<file path="src/rtl/store_sequencer_if.sv">
// store_sequencer_if: store request handshake and dmem write port bundle
interface store_sequencer_if #(parameter int ADDR_W = 14);
  logic req_valid;
  logic req_ready;
  logic [31:0] req_addr;
  logic [1:0] req_size;
  logic [31:0] req_data;
  logic [ADDR_W-1:0] dmem_addr;
  logic [3:0] dmem_we;
  logic [31:0] dmem_din;
  logic done;
  logic misalign;
  logic illegal;
  modport master (
    output req_valid, req_addr, req_size, req_data,
    input req_ready, dmem_addr, dmem_we, dmem_din, done, misalign, illegal
  );
  modport slave (
    input req_valid, req_addr, req_size, req_data,
    output req_ready, dmem_addr, dmem_we, dmem_din, done, misalign, illegal
  );
endinterface

</file>
<file path="src/rtl/store_sequencer.sv">
// store_sequencer: splits CPU stores into registered dmem write beats; STORE_SPLIT_EN enables the second beat of word-crossing stores
module store_sequencer #(parameter int ADDR_W = 14) (
  input logic clk,
  input logic rst,
  store_sequencer_if.slave bus
);
  typedef enum logic [1:0] {IDLE, LO, HI} state_t;
  state_t state, state_nx;
  logic cross_q, split_q, illegal_q, accept, load;
  logic [1:0] off;
  logic [3:0] mask;
  logic [7:0] wide;
  logic unused_addr;
  assign unused_addr = ^bus.req_addr[31:ADDR_W+2];
  assign off = bus.req_addr[1:0];
  assign mask = bus.req_size == 2'd0 ? 4'b0001 : bus.req_size == 2'd1 ? 4'b0011 : 4'b1111;
  assign wide = {4'b0, mask} << off;
  assign accept = bus.req_valid && bus.req_ready;
  assign load = accept && bus.req_size != 2'd3;
`ifdef STORE_SPLIT_EN
  logic [63:0] wdata;
  logic [3:0] pend_we;
  logic [31:0] pend_din;
  assign wdata = {32'b0, bus.req_data} << {off, 3'b000};
  assign split_q = cross_q;
  // upper half of a crossing store, replayed on the HI beat
  always_ff @(posedge clk or posedge rst)
    if (rst) begin
      pend_we <= 4'b0;
      pend_din <= 32'b0;
    end else if (load) begin
      pend_we <= wide[7:4];
      pend_din <= wdata[63:32];
    end
`else
  logic [31:0] wdata;
  assign wdata = bus.req_data << {off, 3'b000};
  assign split_q = 1'b0;
`endif
  assign bus.req_ready = state != LO || !split_q;
  assign bus.done = (state == LO && !split_q) || state == HI;
  assign bus.misalign = state == LO && cross_q;
  assign bus.illegal = illegal_q;
  // next state: a split LO beat always continues to HI, otherwise any legal accept issues a LO beat
  always_comb begin
    state_nx = IDLE;
    state_nx = state == LO && split_q ? HI : load ? LO : IDLE;
  end
  // state and registered write port; dmem_din/dmem_addr hold while no beat is issued
  always_ff @(posedge clk or posedge rst)
    if (rst) begin
      state <= IDLE;
      cross_q <= 1'b0;
      illegal_q <= 1'b0;
      bus.dmem_addr <= '0;
      bus.dmem_we <= 4'b0;
      bus.dmem_din <= 32'b0;
    end else begin
      state <= state_nx;
      illegal_q <= accept && bus.req_size == 2'd3;
      if (load) begin
        bus.dmem_addr <= bus.req_addr[ADDR_W+1:2];
        bus.dmem_we <= wide[3:0];
        bus.dmem_din <= wdata[31:0];
        cross_q <= |wide[7:4];
      end
`ifdef STORE_SPLIT_EN
      else if (state == LO && split_q) begin
        bus.dmem_addr <= bus.dmem_addr + ADDR_W'(1);
        bus.dmem_we <= pend_we;
        bus.dmem_din <= pend_din;
      end
`endif
      else bus.dmem_we <= 4'b0;
    end
endmodule

</file>
<file path="src/flat_wrapper.sv">
// flat-port wrapper written by rule: the top's interface ports become plain ports
module store_sequencer_flat 
#(parameter int ADDR_W = 14)
  (clk, rst, bus_req_valid, bus_req_addr, bus_req_size, bus_req_data, bus_req_ready, bus_dmem_addr, bus_dmem_we, bus_dmem_din, bus_done, bus_misalign, bus_illegal);
  store_sequencer_if #(.ADDR_W(ADDR_W)) bus_i ();
  input logic clk;
  input logic rst;
  input wire logic [$bits(bus_i.req_valid)-1:0] bus_req_valid;
  input wire logic [$bits(bus_i.req_addr)-1:0] bus_req_addr;
  input wire logic [$bits(bus_i.req_size)-1:0] bus_req_size;
  input wire logic [$bits(bus_i.req_data)-1:0] bus_req_data;
  output wire logic [$bits(bus_i.req_ready)-1:0] bus_req_ready;
  output wire logic [$bits(bus_i.dmem_addr)-1:0] bus_dmem_addr;
  output wire logic [$bits(bus_i.dmem_we)-1:0] bus_dmem_we;
  output wire logic [$bits(bus_i.dmem_din)-1:0] bus_dmem_din;
  output wire logic [$bits(bus_i.done)-1:0] bus_done;
  output wire logic [$bits(bus_i.misalign)-1:0] bus_misalign;
  output wire logic [$bits(bus_i.illegal)-1:0] bus_illegal;
  assign bus_i.req_valid = bus_req_valid;
  assign bus_i.req_addr = bus_req_addr;
  assign bus_i.req_size = bus_req_size;
  assign bus_i.req_data = bus_req_data;
  assign bus_req_ready = bus_i.req_ready;
  assign bus_dmem_addr = bus_i.dmem_addr;
  assign bus_dmem_we = bus_i.dmem_we;
  assign bus_dmem_din = bus_i.dmem_din;
  assign bus_done = bus_i.done;
  assign bus_misalign = bus_i.misalign;
  assign bus_illegal = bus_i.illegal;
  store_sequencer #(.ADDR_W(ADDR_W)) u_core (.clk(clk), .rst(rst), .bus(bus_i));
endmodule
</file>
<file path="config.mk">
export PLATFORM = asap7
export DESIGN_NAME = store_sequencer_flat
export DESIGN_NICKNAME = d
export VERILOG_FILES = /design/src/rtl/store_sequencer_if.sv /design/src/rtl/store_sequencer.sv /design/src/flat_wrapper.sv
export SDC_FILE = /design/constraint.sdc
export NUM_CORES = 1
export LEC_CHECK = 0
export ABC_AREA = 1
export BUFFER_PORTS_ARGS = -buffer_cell BUFx2_ASAP7_75t_R
export CORE_MARGIN = 1
export CORE_UTILIZATION = 30
export CORNER = WC
export CTS_CLUSTER_DIAMETER = 30
export CTS_CLUSTER_SIZE = 20
export DETAILED_ROUTE_END_ITERATION = 10
export GPL_TIMING_DRIVEN = 1
export PLACE_DENSITY = 0.57
export SETUP_SLACK_MARGIN = 5.0
export SLEW_MARGIN = 20
export SYNTH_ARGS = -nofsm -noshare
export SYNTH_HDL_FRONTEND = slang
export SYNTH_SLANG_ARGS = --single-unit
</file>
<file path="constraint.sdc">
# times in ps, capacitances in fF
create_clock -name clk -period 340 [get_ports clk]
set_input_delay 17 -clock clk [delete_from_list [all_inputs] [get_ports clk]]
set_output_delay 17 -clock clk [all_outputs]
set_load 10 [all_outputs]
</file>
# [Yosys cells after proc, flatten, opt, wreduce, memory -nomap -nowiden]
# Index checks and enable logic that the tools add are counted.
[classes] eq_ne=5 n_shift=2 muxes=4 n_reduce_logical=6
[ops] cell="32-bit by 5-bit << shifter with 32-bit output" n=1
[ops] cell="4-bit 2-to-1 mux" n=3
[ops] cell="4-bit by 2-bit << shifter with 8-bit output" n=1
[ops] cell="2-bit by 1-bit equality test with 1-bit output, second input constant" n=2
[ops] cell="2-bit equality test, second input constant" n=2
[ops] cell="4-bit OR reduction" n=1
[ops] cell="1-bit logical AND" n=3
[ops] cell="2-bit zero test" n=1
[ops] cell="2-bit inequality test, second input constant" n=1
[ops] cell="1-bit logical OR" n=1
[ops] cell="1-bit 2-to-1 mux" n=1
[totals] regBits=54 in_bits=69 out_inout_bits=54 elab_cells=23

# [Longest topological paths before layout]
# Gate-level depths: netlist of run 1.
[depth] depth_word=5 mapped_depth=7 ltp_nobuf=5

# [Worst setup path after synthesis of run 1]
# OpenSTA, ideal clock, no wires.
[synth_timing] path_kind="reg2reg" from="register, netlist name u_core.bus.dmem_din[13]" to="register, netlist name u_core.bus.dmem_din[13]" setup_ps=37.5 arrival_ps=211.2 required_time_ps=302.5 setup_slack_ps=91.3 path_stages_with_launch=4 n_path_buf=0 synth_period_minus_slack_ps=248.7 cell_sequence="DFFASRHQNx1 INVx1 NAND2x1 OAI21x1"

# [Worst setup path after layout of run 1]
[layout_timing] from="register, netlist name u_core.bus.dmem_din[20]" to="output bus_dmem_din[20]"
[layout_lines] element="end: declaration" line_no="flat_wrapper.sv:15" rtl="output wire logic [$bits(bus_i.dmem_din)-1:0] bus_dmem_din;"
# No word-level cell between the ends.

==> summary.md, run 1 <==
| Metric | Value |
|---|---|
| Status | `completed` |
| Die Ht | `14.92 µm` |
| Starting Density | `0.3070` |
| Setup bufs post-CTS | `0` |
| Post-DRT Antenna Nets | `0` |
| Sw power | `~0.19 mW` |
| Slew Limit Fails | `0` |
| Worst-Margin Slew | `between 150 and 200 ps` |
| Die W | `14.92 µm` |
| RSZ-0062 raised after global routing | `false` |
| Synth area leader | `DFFASRHQNx1` |
| Clock-pin slew on the worst setup and hold paths | `45 ps` |
| Reg power frac | `0.334` |
| Top fanout value on the critical path | `2` |
| Via density | `about 5.5` |
| Sink Count | `53` |
| Place WS | `between 15 and 20 ps` |
| Core area | `approximately 160 µm²` |
| Final #Nets | `681` |
| Num rows | `between 40 and 50` |
| Crit path kind | `reg -> out` |
| Sw Share | `0.4623` |
| Post-synth top cells | `53 x DFFASRHQNx1, 50 x NAND2x1, 49 x INVx1` |
| Setup-failing EPs final | `0` |
| Fraction of registers with async set/reset | `1.000` |
| Clk pwr share | `0.181` |
| Max Root-Sink Buffers | `2` |
| Cell Area, Synth | `50.07 µm²` |
| Comb power frac | `0.485` |
| Synth area leaders | `DFFASRHQNx1 40%, NAND2x2 11%, OAI21x1 9.3%` |
| TritonCTS clock tree | `built` |
| GRT overflow | `0` |
| DR vias | `3,862` |
| Hold WC Path Type | `in -> reg` |
| # resized after CTS | `0` |
| Drt wl/cell | `1.683 µm` |
| YS warnings | `1` |
| Die ar. | `~220 µm²` |
| Fmax | `3.319 GHz` |
| Setup crit end kind | `output pin` |
| Global routing usage on M4 | `0.02931` |
| CP arrival | `roughly 280 ps` |
| M2 usage | `0.1502` |
| Hold buffer count at CTS | `86` |
| Initial drt markers | `44` |
| Register area share after synthesis | `0.4013` |
| IO Port Bufs | `105` |
| GRT Max-Usage Layer | `M2` |
| GR Util M3 | `0.1353` |
| Share of layout cells above drive strength 1 | `0.4747` |
| Routability congestion estimate | `0.5345` |
| LEAKAGE | `between 600 and 700 nW` |
| Required time worst endpoint | `323 ps` |
| Final worst setup slack | `38.66 ps` |
| CTS buffer count | `5` |
| Top-count cell post-synth | `DFFASRHQNx1` |
| Unique cell type count in the Yosys netlist | `21` |
| Placed wire-length estimate | `approximately 900 µm` |
| Fin. Hold Viols | `0` |
| Final cycle utilization of the critical path | `0.8863` |
| Fill cells | `839` |
| Crit path launch type | `flip-flop` |
| Setup TNS | `0 ps` |
| Avg Cell Area, Syn | `0.1353 µm²` |
| Synth top area share | `0.4013` |
| Layout Area Growth over Synthesis | `36.43%` |
| H-Tree Depth | `2` |
| Routed WL | `1190 µm` |
| Clock skew | `0 ps` |
| First-pass GRT wire length | `1944 µm` |
| Max-Cap Viols | `0` |
| Drt pass-1 iters | `3` |
| FF+latch count, synth | `53` |
| Later-pin clock latency in the skew report | `85 ps` |
| Internal | `0.2163 mW` |
| Crit path time final | `301.3 ps` |
| Max-slew headroom | `0.4172` |
| Pin count of the biggest net entering global routing | `38` |
| Pwr Density | `5906 nW/µm²` |
| Io pins | `123` |
| GRT Total Usage | `0.06848` |
| Post-synth top flop | `DFFASRHQNx1` |
| Vias in the first global route | `3,848` |
| CTS Root Cell | `BUFx4` |
| DR DRC count | `0` |
| Diode count | `0` |
| Max VDD drop | `1.670 mV` |
| Mapped Cells | `370` |
## per-layer routing
| metal | wire length, µm | share of wire |
|---|---|---|
| M2 | 480 | 0.40 |
| M3 | 572 | 0.48 |
| M4 | 92 | 0.077 |
| M5 | 44 | 0.037 |
| M6 | 0 | 0 |
| M7 | 0 | 0 |
## worst max-delay path, cell delays in order (launching register included)
cell and delay [ps]:
DFFASRHQNx1 107, INVx1 26, BUFx2 62
## state kept, by name (all words and copies together), names as in the netlist
name / count
u_core.bus.dmem_addr: 14
u_core.cross_q: 1
u_core.bus.dmem_din: 32
u_core.bus.dmem_we: 4
u_core.state: 1
u_core.bus.illegal: 1
## worst paths after layout
path | from | end | slack (ps) | cells after the start
max reg2reg | u_core.bus.dmem_din[16]$_DFFE_PP0P_ | u_core.bus.dmem_din[16]$_DFFE_PP0P_ | 105 | 4
max | u_core.bus.dmem_din[20]$_DFFE_PP0P_ | bus_dmem_din[20] | 39 | 2
min in group asynchronous | rst | u_core.bus.dmem_addr[8]$_DFFE_PP0P_ | 5 | 4
max in group asynchronous | rst | u_core.bus.dmem_addr[3]$_DFFE_PP0P_ | 215 | 5
min reg2reg | u_core.bus.dmem_addr[5]$_DFFE_PP0P_ | u_core.bus.dmem_addr[5]$_DFFE_PP0P_ | 102 | 2
min | bus_req_addr[1] | u_core.bus.dmem_din[7]$_DFFE_PP0P_ | 5 | 3
## logic make-up (layout without fill, tap and decap cells)
family,Yosys count,after routing,synth area share
flops,53,53,0.4013
buf+inv,94,284,0.1252
simple gates,138,138,0.2877
compound gates,84,84,0.1849
other cells,1,54,0.0008736
## power groups by stage
stage | registers (mW) | clock network, mW | logic (mW)
global route | 0.135 | 0.0789 | 0.205
floorplan | 0.138 | 0 | 0.148
global placement | 0.138 | 0 | 0.181
detailed placement | 0.138 | 0 | 0.181
finish | 0.135 | 0.0731 | 0.196
CTS | 0.135 | 0.0747 | 0.197
## final cells by class
class                           count  area, µm²  share of cell area
Sequential cell                    53      20.09              0.2941
Inverter                           71      3.514             0.05144
Timing Repair Buffer              205      15.19              0.2224
Multi-Input combinational cell    222      23.66              0.3464
Tie cell                           54      2.362             0.03458
Clock inverter                      1    0.08748            0.001281
Tap cell                           94      2.741             0.04013
Clock buffer                        7     0.6561            0.009605
## layout by cell type, fill, tap and decap left out
| cell | instances |
|---|---|
| AND2x2 | 6 |
| AND3x1 | 16 |
| AO21x1 | 18 |
| AOI21x1 | 25 |
| BUFx2 | 202 |
| BUFx3 | 1 |
| BUFx4 | 5 |
| BUFx5 | 2 |
| BUFx6f | 2 |
| DFFASRHQNx1 | 53 |
| INVx1 | 48 |
| INVx2 | 21 |
| INVx3 | 1 |
| INVx4 | 1 |
| INVx6 | 1 |
| NAND2x1 | 50 |
| NAND2x2 | 39 |
| NOR2x1 | 9 |
| NOR2x2 | 1 |
| OA21x2 | 1 |
| OAI21x1 | 40 |
| OR2x2 | 8 |
| OR3x1 | 9 |
| TIEHIx1 | 54 |
## stage by stage
stage               total power, mW  utilization  instances  instance area, µm²  hold WS (ps)
floorplan                    0.2854            -        423               52.39         18.66
global placement             0.3184       0.3758        613               61.29         56.15
detailed placement           0.3193       0.3758        613               61.29         56.33
CTS                          0.4067       0.4188        707               68.31         2.353
global route                 0.4191       0.4188        707               68.31         3.469
finish                       0.4034       0.4188        707               68.31         4.650
Power figures use the tool's default switching activity.
==> inputs of run 2 (changes only) <==
--- a/config.mk
+++ b/config.mk
@@ -14,7 +14,7 @@
 export CTS_CLUSTER_SIZE = 20
 export DETAILED_ROUTE_END_ITERATION = 10
 export GPL_TIMING_DRIVEN = 1
-export PLACE_DENSITY = 0.57
+export PLACE_DENSITY = 0.59
 export SETUP_SLACK_MARGIN = 5.0
 export SLEW_MARGIN = 20
 export SYNTH_ARGS = -nofsm -noshare
==> constraint.sdc (replaced) <==
# times in ps, capacitances in fF
create_clock -name clk -period 260 [get_ports clk]
set_input_delay 13 -clock clk [delete_from_list [all_inputs] [get_ports clk]]
set_output_delay 13 -clock clk [all_outputs]
set_load 10 [all_outputs]
==> run 2 against run 1 <==
The run now ends with setup timing unresolved. Core utilization rose by 5.8 points. Die area did not move. Combinational power rose by 64%. Global-route usage rose by 0.19 points. Sequential power rose by 31%. Power rose by 49%. Register-to-register slack got worse by 110 ps. Cell count rose by 9.3%. Clock-buffer cell count fell by 1. Setup slack got worse by 55 ps.
==> summary.md, run 2 (synthesized netlist as in run 1, its figures left out) <==
| Metric | Value |
|---|---|
| WL M2 | `468 µm (-2.5%)` |
| Worst reg2reg path startpoint | `u_core.bus.dmem_din[21]$_DFFE_PP0P_` |
| Worst-Margin Slew | `173.9 ps (-12.57 ps)` |
| Worst stage delay on the critical path | `109 ps (about the same)` |
| GRT overflow | `0 (unchanged)` |
| Initial drt markers | `59 (+34%)` |
| Clock-pin slew on the worst setup and hold paths | `46 ps (about the same)` |
| Top fanout value on the critical path | `2 (unchanged)` |
| Drt pass-1 iters | `3 (unchanged)` |
| Max Root-Sink Buffers | `2 (unchanged)` |
| Max-slew headroom | `0.4565 (+0.03929)` |
| R2R setup slack | `-1 ps (-107 ps)` |
| Slew Limit Fails | `0 (unchanged)` |
| Hold Startpoint | `bus_req_data[19]` |
| RSZ-0062 raised after global routing | `true` |
| Crit path kind | `reg -> out` |
| Commonest cells after routing, fill and taps aside | `200 x BUFx2, 59 x BUFx6f, 54 x TIEHIx1` |
| GR Util M3 | `0.1500 (+0.01473)` |
| Max VDD drop | `2.435 mV (+46%)` |
| GRT Max-Usage Layer | `M2` |
| CTS buffer count | `5 (unchanged)` |
| Setup crit end kind | `output pin` |
| Reg power frac | `0.294 (-0.040)` |
| Hold EP | `u_core.bus.dmem_din[19]$_DFFE_PP0P_` |
| Layout Area Growth over Synthesis | `55.18%` |
| Dpl cells | `621 (+1.3%)` |
| Diode count | `0 (unchanged)` |
| Final std cells w/o fill | `773 (+9.3%)` |
| Worst Hold Slack | `5.964 ps (+1.314 ps)` |
| Clk pwr share | `0.171 (-0.010)` |
| Crit path time final | `276.3 ps` |
| Required time worst endpoint | `247 ps (-76 ps)` |
| Die ar. | `222.5 µm² (unchanged)` |
| M4 wire length | `112 µm (+22%)` |
| TritonCTS clock tree | `built` |
| Sw power | `0.2599 mW (+39%)` |
| Post-DP Area | `62.18 µm² (+1.5%)` |
| Die Ht | `14.92 µm (unchanged)` |
| IO Port Bufs | `105 (unchanged)` |
| Reg2reg end | `u_core.bus.dmem_din[21]$_DFFE_PP0P_` |
| Num rows | `47 (unchanged)` |
| First-pass GRT wire length | `2022 µm (+4.0%)` |
| Fmax | `about 3.6 GHz` |
| Max reg flops | `32 (unchanged)` |
| Violated checks | `setup timing` |
| Routed WL | `1271 µm (+6.8%)` |
| Clock skew | `0 ps (unchanged)` |
| Cell family with most CP delay | `flip-flops` |
| Final worst setup slack | `-16.34 ps (-55.01 ps)` |
| GRT Total Usage | `0.07037 (+0.001889)` |
| Most common cell after layout, fill and taps aside | `BUFx2` |
| Vias in the first global route | `4,205 (+9.3%)` |
| Starting Density | `0.3070 (unchanged)` |
| Crit-path slowest cell | `DFFASRHQNx1` |
| Sw Share | `0.4328 (-0.02954)` |
| Largest Register | `u_core.bus.dmem_din` |
| DR DRC count | `0 (unchanged)` |
| Later-pin clock latency in the skew report | `86 ps (about the same)` |
| Cell area after layout | `77.70 µm² (+14%)` |
| Setup TNS | `-107.0 ps (-107.0 ps)` |
| Pin count of the biggest net entering global routing | `39 (+2.6%)` |
| Worst Path Buf+Inv | `2 (unchanged)` |
| Placed wire-length estimate | `921.4 µm (+4.3%)` |
| Hold WC Path Type | `in -> reg` |
| Routability congestion estimate | `0.5483 (+2.6%)` |
| Final #Nets | `747 (+9.7%)` |
| H-Tree Depth | `2 (unchanged)` |
| DR vias | `4,266 (+10%)` |
| Share of layout cells above drive strength 1 | `0.5449 (+0.07020)` |
| Status | `finished, violations left` |
| CTS Root Cell | `BUFx4` |
| Critical path launch point | `u_core.bus.dmem_din[18]$_DFFE_PP0P_` |
| LEAKAGE | `889.4 nW (+37%)` |
| Final cycle utilization of the critical path | `1.063` |
| Critical path cell sequence | `INVx1 -> BUFx6f` |
| Die W | `14.92 µm (unchanged)` |
| Internal | `0.3398 mW (+57%)` |
| CP arrival | `263 ps (-21 ps)` |
| Fin. Hold Viols | `0 (unchanged)` |
| Total Power | `0.6005 mW (+49%)` |
| Global routing usage on M4 | `0.02264 (-0.006669)` |
| Sink Count | `53 (unchanged)` |
| Hold path cells | `6 (+3)` |
| Post-DRT Antenna Nets | `0 (unchanged)` |
| Setup-failing EPs final | `17 (+17)` |
| Io pins | `123 (unchanged)` |
| Via density | `5.519 (+1.0%)` |
| Largest registers | `u_core.bus.dmem_din: 32 flops, u_core.bus.dmem_addr: 14 flops, u_core.bus.dmem_we: 4 flops` |
| Drt wl/cell | `1.644 µm (-2.3%)` |
| R2R cell count | `5 (+1)` |
| M2 usage | `0.1505 (+0.0002507)` |
| M3 WL post-DR | `651 µm (+14%)` |
| Comb power frac | `0.535 (+0.050)` |
| Core area | `163.1 µm² (unchanged)` |
| Pwr Density | `7729 nW/µm² (+31%)` |
| Crit path launch type | `flip-flop` |
| Max-Cap Viols | `0 (unchanged)` |
run 2: cell count changes in the layout (fill, tap and decap cells not counted):
cell / before / now
BUFx6f: 2 / 59
INVx1: 48 / 35
INVx2: 21 / 34
BUFx3: 1 / 10
BUFx2: 202 / 200
BUFx8: 0 / 1
INVx3: 1 / 2
run 2: layout make-up:
class | instances | area (µm²)
Tap cell | 94 | 2.741
Tie cell | 54 | 2.362
Fill cell | 830 | 85.40
Multi-Input combinational cell | 222 | 23.66
Inverter | 71 | 3.703
Timing Repair Buffer | 271 | 24.29
Sequential cell | 53 | 20.09
Clock buffer | 6 | 0.6853
Clock inverter | 2 | 0.1604
run 2: worst register-to-register path: cells and delay by family, from the launching register on:
kind                   cells  stage delay, ps
AOI/OAI and AO/OA          2              49
DFF                        1             101
and+or+nand+nor            1              23
buffers and inverters      2              67
run 2: through the flow:
step / setup WS (ps) / util
floorplan: 11.30 / -
global placement: -2.046 / 0.3813
detailed placement: -8.013 / 0.3813
CTS: -20.83 / 0.4659
global route: -24.91 / 0.4764
finish: -16.34 / 0.4764
run 2: what timing repair did:
action,4_1_cts,5_1_grt
endpoints found under the hold margin,69,0
pin swaps,0,3
hold buffers,85,0
gates resized for setup,163,14
setup endpoints to repair,53,53
gates cloned,0,0
setup buffers,39,20
run 2: power groups by stage:
stage               logic (mW)  clock network, mW  registers [mW]
global route             0.333              0.110           0.178
floorplan                0.193                  0           0.180
finish                   0.321              0.102           0.177
detailed placement       0.240                  0           0.181
global placement         0.238                  0           0.181
CTS                      0.311              0.105           0.176
run 2: routing by layer:
metal / part of all wire / vias to the layer above
M2: 0.37 / 2302
M1: - / 1685
M5: 0.031 / 0
M6: 0 / 0
M7: 0 / -
M3: 0.51 / 226
M4: 0.088 / 53
run 2: worst max-delay path by stage:
| stage | to | cells past startpoint | slack [ps] |
|---|---|---|---|
| finish | bus_dmem_din[18] | 2 | -16 |
| detailed placement | u_core.bus.dmem_din[14]$_DFFE_PP0P_ | 6 | -8 |
| floorplan | u_core.bus.dmem_din[13]$_DFFE_PP0P_ | 3 | 11 |
| CTS | bus_dmem_din[17] | 2 | -21 |
| global route | bus_dmem_din[18] | 2 | -25 |
| global placement | u_core.bus.dmem_din[14]$_DFFE_PP0P_ | 6 | -2 |
==> inputs of run 3 (changes only) <==
--- a/config.mk
+++ b/config.mk
@@ -14,7 +14,7 @@
 export CTS_CLUSTER_SIZE = 20
 export DETAILED_ROUTE_END_ITERATION = 10
 export GPL_TIMING_DRIVEN = 1
-export PLACE_DENSITY = 0.59
+export PLACE_DENSITY = 0.62
 export SETUP_SLACK_MARGIN = 5.0
 export SLEW_MARGIN = 20
 export SYNTH_ARGS = -nofsm -noshare
==> run 3 against run 2 <==
The run still ends with setup timing unresolved. Highest routed layer unchanged. Clock skew is the same. Register-to-register slack better by 3 ps. Die area unchanged. First-iteration DRC count grew 32%. Maximum frequency shrank 0.19%. Global-route usage up 0.16 points. Largest power group unchanged.
==> summary.md, run 3 (synthesized netlist as in run 1, its figures left out) <==
| Metric | Value |
|---|---|
| Commonest cells after routing, fill and taps aside | `203 x BUFx2, 59 x BUFx6f, 54 x TIEHIx1` |
| Hold path cells | `4 (-2)` |
| Die Ht | `14.92 µm (unchanged)` |
| Violated checks | `setup timing` |
| Io pins | `123 (unchanged)` |
| CTS Root Cell | `BUFx4` |
| Starting Density | `0.3070 (unchanged)` |
| Worst-Margin Slew | `183.8 ps (+9.903 ps)` |
| WP depth | `2 (unchanged)` |
| Worst Hold Slack | `3.808 ps (-2.155 ps)` |
| Max reg flops | `32 (unchanged)` |
| Max VDD drop | `2.248 mV (-7.7%)` |
| Crit path kind | `reg -> out` |
| Crit-path slowest cell | `DFFASRHQNx1` |
| CTS buffer count | `5 (unchanged)` |
| DR DRC count | `0 (unchanged)` |
| CP arrival | `264 ps (about the same)` |
| Sink Count | `53 (unchanged)` |
| Cell family with most CP delay | `flip-flops` |
| Initial drt markers | `78 (+32%)` |
| Core area | `163.1 µm² (unchanged)` |
| Drt wl/cell | `1.641 µm (-0.20%)` |
| TritonCTS clock tree | `built` |
| Post-DRT Antenna Nets | `0 (unchanged)` |
| Pwr Density | `7699 nW/µm² (-0.38%)` |
| Via density | `5.514 (about the same)` |
| Status | `finished, violations left` |
| Most common cell after layout, fill and taps aside | `BUFx2` |
| Total Power | `0.6000 mW (about the same)` |
| Setup-failing EPs final | `34 (+17)` |
| Largest registers | `u_core.bus.dmem_din: 32 flops, u_core.bus.dmem_addr: 14 flops, u_core.bus.dmem_we: 4 flops` |
| Top fanout value on the critical path | `2 (unchanged)` |
| LEAKAGE | `892.1 nW (+0.31%)` |
| RSZ-0062 raised after global routing | `true` |
| Vias in the first global route | `4,193 (-0.29%)` |
| Layout Area Growth over Synthesis | `55.65%` |
| Die ar. | `222.5 µm² (unchanged)` |
| GRT overflow | `0 (unchanged)` |
| Die W | `14.92 µm (unchanged)` |
| IO Port Bufs | `105 (unchanged)` |
| Later-pin clock latency in the skew report | `88 ps (+2 ps)` |
| Hold WC Path Type | `in -> reg` |
| Final cycle utilization of the critical path | `1.065 (+0.002064)` |
| Num rows | `47 (unchanged)` |
| Crit path time final | `276.9 ps (+0.5367 ps)` |
| Drt pass-1 iters | `4 (+1)` |
| Fmax | `3.612 GHz (-0.19%)` |
| Final #Nets | `751 (+0.54%)` |
| Fin. Hold Viols | `0 (unchanged)` |
| Crit path launch type | `flip-flop` |
| First-pass GRT wire length | `2053 µm (+1.5%)` |
| Worst Path Buf+Inv | `2 (unchanged)` |
| Pin count of the biggest net entering global routing | `33 (-15%)` |
| Setup crit end kind | `output pin` |
| Clock-pin slew on the worst setup and hold paths | `47 ps (about the same)` |
| DR vias | `4,284 (+0.42%)` |
| Diode count | `0 (unchanged)` |
| Max-Cap Viols | `0 (unchanged)` |
| Fill cells | `819 (-1.3%)` |
| Routed WL | `1275 µm (+0.31%)` |
| Largest Register | `u_core.bus.dmem_din` |
| Clock skew | `0 ps (unchanged)` |
| H-Tree Depth | `2 (unchanged)` |
| Max-slew headroom | `0.4255 (-0.03095)` |
| Slew Limit Fails | `0 (unchanged)` |
| Worst stage delay on the critical path | `108 ps (about the same)` |
| Dpl cells | `620 (-0.16%)` |
| Final worst setup slack | `-16.88 ps (-0.5367 ps)` |
| Final std cells w/o fill | `777 (+0.52%)` |
| Routability congestion estimate | `0.5507 (+0.44%)` |
| R2R cell count | `5 (unchanged)` |
| Max Root-Sink Buffers | `2 (unchanged)` |
| Critical path cell sequence | `INVx1 -> BUFx6f` |
| Place WS | `-10.88 ps (-2.864 ps)` |
| Share of layout cells above drive strength 1 | `0.5505 (+0.005593)` |
| Required time worst endpoint | `247 ps (about the same)` |
| Placed wire-length estimate | `905.3 µm (-1.7%)` |
| GRT Total Usage | `0.07199 (+0.001622)` |
run 3: cell count changes in the layout (fill, tap and decap cells not counted):
cell   change
INVx6      +1
INVx2      +2
BUFx3      +2
BUFx2      +3
BUFx8      -1
INVx1      -2
INVx4      -1
INVx3      +1
BUFx5      -1
run 3: final timing paths:
path                                                          start                                  end  slack, ps
worst max register to register  u_core.bus.dmem_din[22]$_DFFE_PP0P_  u_core.bus.dmem_din[22]$_DFFE_PP0P_          1
worst min register to register           u_core.cross_q$_DFFE_PP0P_           u_core.cross_q$_DFFE_PP0P_        104
worst max-delay path            u_core.bus.dmem_din[16]$_DFFE_PP0P_                     bus_dmem_din[16]        -17
worst min-delay path                                bus_req_addr[1]   u_core.bus.dmem_din[5]$_DFFE_PP0P_          4
max in group asynchronous                                       rst   u_core.bus.dmem_din[9]$_DFFE_PP0P_        178
min in group asynchronous                                       rst  u_core.bus.dmem_din[21]$_DFFE_PP0P_          9
run 3: timing repair:
action,4_1_cts,5_1_grt
resized for setup,166,20
hold buffers,89,0
endpoints found under the hold margin,69,0
setup buffers,43,17
setup endpoints to repair,53,53
pin swaps,0,1
run 3: final cells by class:
cell class,count,area [µm²],area share
Inverter,71,3.732,0.04790
Clock buffer,5,0.5103,0.006548
Tie cell,54,2.362,0.03031
Multi-Input combinational cell,222,23.66,0.3036
Timing Repair Buffer,275,24.57,0.3152
Tap cell,94,2.741,0.03517
Clock inverter,3,0.2624,0.003368
Sequential cell,53,20.09,0.2578
run 3: report_power, final:
part           internal, mW  switching [mW]
logic                 0.136           0.189
registers             0.166          0.0104
clock network        0.0325          0.0656
run 3: metrics by stage:
step | cell area (µm²) | util | TNS, ps
after global routing | 77.93 | 0.4778 | -811.7
after CTS | 76.27 | 0.4676 | -325.8
after global placement | 61.91 | 0.3796 | -159.3
final | 77.93 | 0.4778 | -162.3
after detailed placement | 61.91 | 0.3796 | -247.4
after floorplan | 52.39 | - | 0
run 3: worst reg2reg max path: stages (launching register included):
cell and delay, ps:
DFFASRHQNx1 101, BUFx2 38, BUFx2 30, AOI21x1 21, AOI21x1 25, NAND2x2 23
run 3: routing by layer:
layer,track usage,vias up,wire (µm)
M7,0,-,0
M1,-,1693,-
M2,0.1564,2293,469
M5,0.02100,0,47
M4,0.02527,51,120
M6,0,0,0
M3,0.1476,247,638
